**src/rtl/act_lut_interp_pkg.sv**
```systemverilog
// Shared widths and arithmetic helpers for the activation LUT interpolators
// (tanh here; the sigmoid variant reuses the same package and MAC).
package act_lut_interp_pkg;

    localparam int ACT_DATA_W = 8;
    localparam int ACT_ADDR_W = 4;
    localparam int ACT_FRAC_W = ACT_DATA_W - ACT_ADDR_W;

    function automatic int round_const(input int frac_w, input int round);
        return (round != 0) ? (1 << (frac_w - 1)) : 0;
    endfunction

    function automatic logic signed [31:0] sat_signed(input logic signed [31:0] v, input int w);
        logic signed [31:0] hi;
        logic signed [31:0] lo;
        hi = (32'sd1 <<< (w - 1)) - 32'sd1;
        lo = -(32'sd1 <<< (w - 1));
        if (v > hi) return hi;
        if (v < lo) return lo;
        return v;
    endfunction

endpackage

```
**src/rtl/act_lut_interp_if.sv**
```systemverilog
// Valid/ready stream bundle: x in from the MAC accumulator, y out to the next layer.
interface act_lut_interp_if
    import act_lut_interp_pkg::*;
#(
    parameter int DATA_W = ACT_DATA_W
) ();

    logic                     in_valid;
    logic                     in_ready;
    logic signed [DATA_W-1:0] x;
    logic                     out_valid;
    logic                     out_ready;
    logic signed [DATA_W-1:0] y;

    modport master (
        output in_valid, output x, input in_ready,
        input out_valid, input y, output out_ready
    );

    modport slave (
        input in_valid, input x, output in_ready,
        output out_valid, output y, input out_ready
    );

endinterface

```
**src/rtl/act_interp_mac.sv**
```systemverilog
// Combinational interpolation datapath: (next-base)*frac, then base + rounded
// shift of the registered product, saturated back to DATA_W.
module act_interp_mac
    import act_lut_interp_pkg::*;
#(
    parameter int DATA_W = ACT_DATA_W,
    parameter int FRAC_W = ACT_FRAC_W,
    parameter int ROUND  = 1
) (
    input  logic signed [DATA_W-1:0]        i_base,
    input  logic signed [DATA_W-1:0]        i_next,
    input  logic        [FRAC_W-1:0]        i_frac,
    output logic signed [DATA_W+FRAC_W+1:0] o_prod,
    input  logic signed [DATA_W+FRAC_W+1:0] i_prod,
    input  logic signed [DATA_W-1:0]        i_acc_base,
    output logic signed [DATA_W-1:0]        o_sum
);

    localparam int PW = DATA_W + FRAC_W + 2;
    localparam logic signed [PW:0] RC = (PW+1)'(round_const(FRAC_W, ROUND));

    logic signed [DATA_W:0] w_diff;
    logic signed [FRAC_W:0] w_frac_s;
    logic signed [PW:0]     w_rounded;
    logic signed [PW:0]     w_shifted;
    logic signed [PW+1:0]   w_sum;

    // Fraction is unsigned, so it gets a zero sign bit before the signed multiply.
    assign w_diff    = (DATA_W+1)'(i_next) - (DATA_W+1)'(i_base);
    assign w_frac_s  = {1'b0, i_frac};
    assign o_prod    = PW'(w_diff) * PW'(w_frac_s);

    assign w_rounded = (PW+1)'(i_prod) + RC;
    assign w_shifted = w_rounded >>> FRAC_W;
    assign w_sum     = (PW+2)'(i_acc_base) + (PW+2)'(w_shifted);
    assign o_sum     = DATA_W'(sat_signed(32'(w_sum), DATA_W));

endmodule

```
**src/rtl/act_lut_interp.sv**
```systemverilog
// Pipelined piecewise-linear tanh interpolator sitting behind an external LUT.
// Stages: S1 holds x (drives LUT address), S2 holds base/next/frac, S3 holds product, then y.
module act_lut_interp
    import act_lut_interp_pkg::*;
#(
    parameter int DATA_W = ACT_DATA_W,
    parameter int ADDR_W = ACT_ADDR_W,
    parameter int FRAC_W = DATA_W - ADDR_W,
    parameter int ROUND  = 1
) (
    input  logic                     clk,
    input  logic                     rst,
    act_lut_interp_if.slave          bus,
    output logic        [ADDR_W-1:0] lut_address,
    input  logic signed [DATA_W-1:0] lut_base,
    input  logic signed [DATA_W-1:0] lut_next
);

    localparam int PW = DATA_W + FRAC_W + 2;

    logic                     w_stall;
    logic signed [PW-1:0]     w_prod;
    logic signed [DATA_W-1:0] w_sum;

    logic                     r_vld_p1;
    logic                     r_vld_p2;
    logic                     r_vld_p3;
    logic                     r_out_vld;
    logic signed [DATA_W-1:0] r_x_p1;
    logic signed [DATA_W-1:0] r_base_p2;
    logic signed [DATA_W-1:0] r_next_p2;
    logic        [FRAC_W-1:0] r_frac_p2;
    logic signed [PW-1:0]     r_prod_p3;
    logic signed [DATA_W-1:0] r_base_p3;
    logic signed [DATA_W-1:0] r_y;

    // One global stall: every stage holds together, so bubbles stay in place.
    assign w_stall       = r_out_vld & ~bus.out_ready;
    assign bus.in_ready  = ~w_stall;
    assign bus.out_valid = r_out_vld;
    assign bus.y         = r_y;
    assign lut_address   = r_x_p1[DATA_W-1 -: ADDR_W];

    always_ff @(posedge clk) begin
        if (rst) begin
            r_vld_p1  <= 1'b0;
            r_vld_p2  <= 1'b0;
            r_vld_p3  <= 1'b0;
            r_out_vld <= 1'b0;
            r_x_p1    <= '0;
            r_y       <= '0;
        end else if (!w_stall) begin
            r_vld_p1  <= bus.in_valid;
            r_vld_p2  <= r_vld_p1;
            r_vld_p3  <= r_vld_p2;
            r_out_vld <= r_vld_p3;
            if (bus.in_valid) r_x_p1 <= bus.x;
            // y only moves on a real item so it keeps its last value across bubbles.
            if (r_vld_p3) r_y <= w_sum;
        end
    end

    always_ff @(posedge clk) begin
        if (!w_stall) begin
            r_base_p2 <= lut_base;
            r_next_p2 <= lut_next;
            r_frac_p2 <= r_x_p1[FRAC_W-1:0];
            r_prod_p3 <= w_prod;
            r_base_p3 <= r_base_p2;
        end
    end

    act_interp_mac #(
        .DATA_W (DATA_W),
        .FRAC_W (FRAC_W),
        .ROUND  (ROUND)
    ) u_mac (
        .i_base     (r_base_p2),
        .i_next     (r_next_p2),
        .i_frac     (r_frac_p2),
        .o_prod     (w_prod),
        .i_prod     (r_prod_p3),
        .i_acc_base (r_base_p3),
        .o_sum      (w_sum)
    );

endmodule

```
**src/flat_wrapper.sv**
```systemverilog
// flat-port wrapper written by rule: the top's interface ports become plain ports
module act_lut_interp_flat import act_lut_interp_pkg::*;
#(
    parameter int DATA_W = ACT_DATA_W,
    parameter int ADDR_W = ACT_ADDR_W,
    parameter int FRAC_W = DATA_W - ADDR_W,
    parameter int ROUND  = 1
)
  (clk, rst, lut_address, lut_base, lut_next, bus_in_valid, bus_x, bus_in_ready, bus_out_valid, bus_y, bus_out_ready);
  act_lut_interp_if #(.DATA_W(DATA_W)) bus_i ();
  input  logic clk;
  input  logic rst;
  output logic        [ADDR_W-1:0] lut_address;
  input  logic signed [DATA_W-1:0] lut_base;
  input  logic signed [DATA_W-1:0] lut_next;
  input wire logic [$bits(bus_i.in_valid)-1:0] bus_in_valid;
  input wire logic [$bits(bus_i.x)-1:0] bus_x;
  output wire logic [$bits(bus_i.in_ready)-1:0] bus_in_ready;
  output wire logic [$bits(bus_i.out_valid)-1:0] bus_out_valid;
  output wire logic [$bits(bus_i.y)-1:0] bus_y;
  input wire logic [$bits(bus_i.out_ready)-1:0] bus_out_ready;
  assign bus_i.in_valid = bus_in_valid;
  assign bus_i.x = bus_x;
  assign bus_in_ready = bus_i.in_ready;
  assign bus_out_valid = bus_i.out_valid;
  assign bus_y = bus_i.y;
  assign bus_i.out_ready = bus_out_ready;
  act_lut_interp #(.DATA_W(DATA_W), .ADDR_W(ADDR_W), .FRAC_W(FRAC_W), .ROUND(ROUND)) u_core (.clk(clk), .rst(rst), .bus(bus_i), .lut_address(lut_address), .lut_base(lut_base), .lut_next(lut_next));
endmodule
```
**config.mk**
```make
export PLATFORM = ihp-sg13g2
export DESIGN_NAME = act_lut_interp_flat
export DESIGN_NICKNAME = d
export VERILOG_FILES = /design/src/rtl/act_lut_interp_pkg.sv /design/src/rtl/act_lut_interp_if.sv /design/src/rtl/act_interp_mac.sv /design/src/rtl/act_lut_interp.sv /design/src/flat_wrapper.sv
export SDC_FILE = /design/constraint.sdc
export NUM_CORES = 1
export LEC_CHECK = 0
export ABC_AREA = 1
export BUFFER_PORTS_ARGS = -buffer_cell sg13g2_buf_2
export CAP_MARGIN = 40
export CELL_PAD_IN_SITES_DETAIL_PLACEMENT = 1
export CELL_PAD_IN_SITES_GLOBAL_PLACEMENT = 1
export CORE_AREA = 18 18 158 133
export DETAILED_ROUTE_END_ITERATION = 7
export DIE_AREA = 0 0 176 151
export GPL_TIMING_DRIVEN = 0
export PLACE_DENSITY = 0.87
export RECOVER_POWER = 50
export SYNTH_ARGS = -nofsm -noshare
export SYNTH_HDL_FRONTEND = slang
export SYNTH_SLANG_ARGS = --single-unit
```
**constraint.sdc**
```tcl
create_clock -name clk -period 3.4 [get_ports clk]
set_input_delay 0.17 -clock clk [delete_from_list [all_inputs] [get_ports clk]]
set_output_delay 0.17 -clock clk [all_outputs]
set_load 0.02 [all_outputs]
```
==> results.cfg, run 1 <==
[run_status]
run_status = complete, but fails checks
failing_checks = fanout limit

[pwr]
power.leakage_nw = 368.0
power.density_cell_area_nw_per_um2 = 284.5
vdd_drop_max_mv = 11.56

[finish]
flow.area_growth_from_synthesis_pct = 21.42
filler_cell_count = 1189
layout-drive-gt1-share_pct = 12.28
n_antenna_cell = 0
layout.cells.most_common = nand2_1
mostFrequentLayoutCells = nand2_1, inv_1, dfrbpq_1, tiehi, nor2_1
design_area_um2 = 9319
nets = 765

[sta]
slew_viol_final = 0
grt_setup_unrepaired = false
setup_slack_ns = 0.7704
drv_fanout = 1
setup_viol_count_final = 0
tightest_slew_ns = 0.3143
layout_worst_path_cycle_share_pct = 77.34
period_minus_slack_ns = 2.630
clock_skew_ns = 0.004661
worst_slew_margin_rel_pct = 87.46
achievable-frequency_mhz = 380.3
finalSetupTns_ns = 0
hold_viol = 0

[critical_path]
cp_max_fo = 4
worstPathRequired_ns = 3.57
timing.critical_path.from_type = flip-flop
critical_path.endpoint_type = flip-flop
slowest_stage_delay_cp_ns = 0.22
critical_path_top_delay_cell = dfrbpq_1
critical_path.cell_chain = inv_4 -> nor2_2 -> o21ai_1 -> nand2_2 -> nand2_2 -> nand2_2 -> nand2_2 -> xnor2_1 -> nor2_2 -> xor2_1 -> nand2_2 -> o21ai_1 -> xnor2_1 -> xnor2_1 -> xor2_1 -> nand4_1 -> nand2_1 -> nand2_2 -> nand3_1 -> nand3_1 -> nand2_2
crit_top_cell = nand2_2
critPathArrivalTime_ns = 2.80
timing.setup.critical_path_class = reg -> reg

[placement]
final_weighted_congestion_in_routability_driven_placement = 0.4840
placement.cell_area_um2 = 8562
place_hpwl_um = 13530
detailedPlace.worstSlack_ns = 0.8584
numPortBuffers = 41

[routing]
vias_per_cell = 5.606
detail_route.iter0.violations = 252
detail_route.wirelength_um = 18300
detail_route.wl_per_cell_um = 24.69
detail_route.drc_violations = 0
drtPass1Iterations = 4
postRouteAntennaNets = 0
via_count = 4154

[global_routing]
gr-total-overflow = 0
grt.total_usage_pct = 9.687
vias_in_the_first_global_route = 4379
antenna_violations_before_repair = 0
wire_length_of_the_first_global_routing_pass_um = 28890
grt_start_max_net_pins = 17

[floorplan]
die_y_um = 151
initial_utilization_pct = 48.45
design.die.area_um2 = 26580
io_pins = 42
well_tap_count = 0
fp.coreArea_um2 = 15840
num_rows = 30
die-width_um = 176

[yosys]
post_synth_instance_area_um2 = 7675
syn_area_per_cell_um2 = 12.66
yosysSeqAreaShare_pct = 37.02
yosys_warnings = 1
syn-instance-count = 606
yosys.cell_types.count = 30
synth_seq_cells = 58

[clock_tree]
cts_inserted_buffers = 17
htree_depth = 4
post-cts-setup-buffers = 0
cts.sinks = 58
tritoncts = built
clk_pin_slew_worst_paths_ns = 0.03
clockRootBuffer = buf_8
clock_latency_ns = 0.29
post_cts_resized = 0
cts_hold_buf = 0
cts_buffer_depth = 2

[min_path]
worstHoldPathType = in -> reg

[flow_run]
max_cap_viol_count = 0
layer usage:
layer / track usage [%] / up-vias / wire length, um / share of wire [%]
Metal1: - / 2161 / - / -
Metal2: 26.22 / 1928 / 10500 / 57
Metal3: 14.18 / 65 / 7369 / 40
Metal4: 0.01773 / 0 / 430 / 2.3
Metal5: 0 / - / 0 / 0
through the flow:
step	total power (W)	std cells	hold WS, ns	util (%)
final	0.002651	741	0.02118	58.83
after global placement	0.001618	704	0.2747	53.41
after floorplan	0.001512	663	0.2227	-
after CTS	0.002660	741	0.008171	58.99
after global routing	0.002780	741	0.01083	58.83
after detailed placement	0.001654	718	0.2826	54.06
state kept, by name, summed over array words and instances (netlist names), 4 cells and up:
signal and count:
u_core.bus.y 8, u_core.r_base_p3 8, u_core.r_next_p2 8, u_core.r_base_p2 8, u_core.r_frac_p2 4, u_core.r_prod_p3 10, u_core.r_x_p1 8
layout make-up:
type	count	area (um^2)	area share [%]
Buffer	19	139.7	1.499
Clock buffer	17	749.3	8.041
Clock inverter	6	32.66	0.3505
Inverter	84	471.7	5.062
Multi-Input combinational cell	444	4213	45.21
Sequential cell	58	2841	30.49
Tie cell	58	420.9	4.517
Timing Repair Buffer	55	450.0	4.829
synthesized netlist by cell type:
| cell | instances | area share (%) |
|---|---|---|
| nand2_1 | 106 | 10 |
| inv_1 | 79 | 5.6 |
| dfrbpq_1 | 58 | 37 |
| nor2_1 | 54 | 5.1 |
| a21oi_1 | 49 | 5.8 |
| xnor2_1 | 46 | 8.7 |
| o21ai_1 | 42 | 5.0 |
| nand3_1 | 39 | 4.6 |
| nand2_2 | 28 | 4.0 |
| buf_1 | 18 | 1.7 |
| nand2b_1 | 16 | 1.9 |
| nor2_2 | 8 | 1.1 |
| nor2b_1 | 8 | 0.95 |
| nor3_1 | 8 | 0.95 |
| mux2_1 | 7 | 1.7 |
| nand3b_1 | 7 | 1.2 |
| and2_1 | 6 | 0.71 |
| xor2_1 | 5 | 0.95 |
| nand4_1 | 4 | 0.57 |
| inv_2 | 3 | 0.28 |
| nand2b_2 | 3 | 0.57 |
| a21o_1 | 2 | 0.33 |
| inv_4 | 2 | 0.28 |
| or2_1 | 2 | 0.24 |
| a22oi_1 | 1 | 0.14 |
| buf_2 | 1 | 0.12 |
| nor3_2 | 1 | 0.21 |
| nor4_1 | 1 | 0.14 |
| or2_2 | 1 | 0.14 |
| tiehi | 1 | 0.095 |
worst max-delay path, delay by kind of cell, from the launching register on:
kind | cells | cell delay, ns
and+or+nand+nor | 13 | 1.09
xor gates and xnor gates | 5 | 0.92
DFF | 1 | 0.22
AOI/OAI and AO/OA | 2 | 0.22
buffers and inverters | 1 | 0.05
where the power goes:
group	switching [W]	internal, W
logic	0.000382	0.000232
clock network	0.000274	0.000708
registers	0.0000379	0.00102
total	0.000694	0.00196
worst paths after layout:
kind                        from              endpoint  slack, ns  depth (start not counted)
min reg2reg     u_core.r_x_p1[4]      u_core.r_x_p1[4]       0.29                          2
max reg2reg  u_core.r_base_p2[0]  u_core.r_prod_p3[11]       0.77                         21
min                          rst  u_core.bus.out_valid       0.02                          2
max          u_core.r_base_p2[0]  u_core.r_prod_p3[11]       0.77                         21
logic make-up after synthesis:
kind of cell	synth area share, %
and+or+nand+nor	32.36
buffers and inverters	7.991
AOI/OAI and AO/OA	11.23
DFF	37.02
xor gates and xnor gates	9.645
muxes	1.655
other	0.09456
Power figures use the tool's default switching activity.
==> run 2: changes to the inputs <==
--- a/config.mk
+++ b/config.mk
@@ -10,11 +10,11 @@
 export CAP_MARGIN = 40
 export CELL_PAD_IN_SITES_DETAIL_PLACEMENT = 1
 export CELL_PAD_IN_SITES_GLOBAL_PLACEMENT = 1
-export CORE_AREA = 18 18 158 133
+export CORE_AREA = 18 18 164 138
 export DETAILED_ROUTE_END_ITERATION = 7
-export DIE_AREA = 0 0 176 151
+export DIE_AREA = 0 0 182 156
 export GPL_TIMING_DRIVEN = 0
-export PLACE_DENSITY = 0.87
+export PLACE_DENSITY = 0.81
 export RECOVER_POWER = 50
 export SYNTH_ARGS = -nofsm -noshare
 export SYNTH_HDL_FRONTEND = slang
==> constraint.sdc (replaced) <==
create_clock -name clk -period 2.54 [get_ports clk]
set_input_delay 0.127 -clock clk [delete_from_list [all_inputs] [get_ports clk]]
set_output_delay 0.127 -clock clk [all_outputs]
set_load 0.02 [all_outputs]
==> run 2 against run 1 <==
Effect of this change:
- the flow still finishes with violations (fanout limit)
- wire length grew 4.2%
- flip-flop and latch count is the same
- utilization shrank 1.2 points
- critical path type unchanged
- critical endpoint unchanged
- largest power group unchanged
==> results.cfg, run 2 (synthesized netlist as in run 1, its figures left out) <==
[routing]
drtPass1Iterations = 4
detail_route.drc_violations = 0
vias_per_cell = 5.549
detail_route.iter0.violations = 187
detail_route.wl_per_cell_um = 24.22
postRouteAntennaNets = 0
detail_route.wirelength_um = 19060
via_count = 4367

[global_routing]
vias_in_the_first_global_route = 4330
wire_length_of_the_first_global_routing_pass_um = 27840
antenna_violations_before_repair = 0
grt_start_max_net_pins = 17
gr-total-overflow = 0
grt.total_usage_pct = 8.565

[critical_path]
critPathArrivalTime_ns = 2.66
timing.critical_path.from_type = flip-flop
timing.setup.critical_path_class = reg -> reg
critical_path_top_delay_cell = dfrbpq_2
slowest_stage_delay_cp_ns = 0.21
critical_path.endpoint_type = flip-flop
crit_top_cell = nand2_2
worstPathRequired_ns = 2.71
cp_max_fo = 6

[sta]
tightest_slew_ns = 0.2850
hold_viol = 0
slew_viol_final = 0
layout_worst_path_cycle_share_pct = 98.14
drv_fanout = 1
grt_setup_unrepaired = true
worst_slew_margin_rel_pct = 88.63
period_minus_slack_ns = 2.493
setup_viol_count_final = 0
clock_skew_ns = 0.004765
finalSetupTns_ns = 0
achievable-frequency_mhz = 401.2

[placement]
numPortBuffers = 41
place_hpwl_um = 13610
final_weighted_congestion_in_routability_driven_placement = 0.4853
placement.cell_area_um2 = 8562
placed_cells = 718

[finish]
fin_cells = 787
layout-drive-gt1-share_pct = 16.39
multi_input_comb_area_um2 = 4309
mostFrequentLayoutCells = nand2_1, inv_1, buf_1
n_antenna_cell = 0
layout.cells.most_common = nand2_1
registers.top_by_ff_count = u_core.r_prod_p3
largest_reg_flops = 10
nets = 811
design_area_um2 = 9818
filler_cell_count = 1276
layout.area.seq_um2 = 2852
flow.area_growth_from_synthesis_pct = 27.92

[floorplan]
initial_utilization_pct = 45.03
die-width_um = 182
num_rows = 31
well_tap_count = 0
die_y_um = 156
design.die.area_um2 = 28390
io_pins = 42
fp.coreArea_um2 = 17040

[flow_run]
max_cap_viol_count = 0

[clock_tree]
clock_latency_ns = 0.29
tritoncts = built
cts_inserted_buffers = 17
clockRootBuffer = buf_8
htree_depth = 4
cts_buffer_depth = 2
cts.sinks = 58
clk_pin_slew_worst_paths_ns = 0.03

[run_status]
failing_checks = fanout limit
run_status = complete, but fails checks

[pwr]
power.density_cell_area_nw_per_um2 = 376.1
power.leakage_nw = 414.4
vdd_drop_max_mv = 6.789

[min_path]
worstHoldPathType = in -> reg
[run 2: worst max-delay path: cells and delay by family, from the launching register on]
kind	cells	cell delay, ns
flip-flops	1	0.21
AND/OR/NAND/NOR	27	1.86
buffers and inverters	3	0.19
AO/OA/AOI/OAI	1	0.11
[run 2: path summary, 6_finish.rpt]
| check | startpoint | endpoint | slack (ns) | depth (start not counted) |
|---|---|---|---|---|
| worst max register to register | u_core.r_base_p2[0] | u_core.r_prod_p3[11] | 0.05 | 31 |
| worst max-delay path | u_core.r_base_p2[0] | u_core.r_prod_p3[11] | 0.05 | 31 |
| worst min-delay path | lut_base[4] | u_core.r_base_p2[4] | 0.02 | 3 |
| worst min register to register | u_core.r_x_p1[7] | u_core.r_x_p1[7] | 0.29 | 2 |
[run 2: what timing repair did]
action                                 in CTS  in global routing
resized for setup                           1                 35
pin swaps                                   0                 42
hold buffers                                2                  2
setup endpoints to repair                   2                 12
endpoints found under the hold margin       3                  2
setup buffers                               1                 42
[run 2: metrics by stage]
stage / setup slack [ns] / util (%) / hold WS [ns] / total power [W]
after CTS: -0.005266 / 55.07 / 0.0001810 / 0.003560
after detailed placement: -0.01710 / 50.24 / 0.2712 / 0.002216
final: 0.04734 / 57.61 / 0.02281 / 0.003692
after global placement: 0.08729 / 49.64 / 0.2644 / 0.002173
after global routing: -0.2228 / 57.61 / 0.005986 / 0.003862
after floorplan: 0.4206 / - / 0.1797 / 0.002024
[run 2: report_power, final]
part | internal, W | switching [W]
registers | 0.00137 | 0.0000503
clock network | 0.000947 | 0.000372
logic | 0.000382 | 0.000574
[run 2: area by class of cell]
| type | count | area share (%) |
|---|---|---|
| Multi-Input combinational cell | 444 | 43.89 |
| Clock buffer | 17 | 7.633 |
| Timing Repair Buffer | 101 | 8.501 |
| Clock inverter | 6 | 0.3327 |
| Buffer | 19 | 1.442 |
| Tie cell | 58 | 4.288 |
| Inverter | 84 | 4.860 |
| Sequential cell | 58 | 29.05 |
[run 2: per-layer routing]
metal   GRT usage (%)  vias to the layer above  wire [um]
Metal5              0                        -          0
Metal4              0                        0        540
Metal3          12.54                       98       7498
Metal2          23.16                     2010      11020
Metal1              -                     2259          -
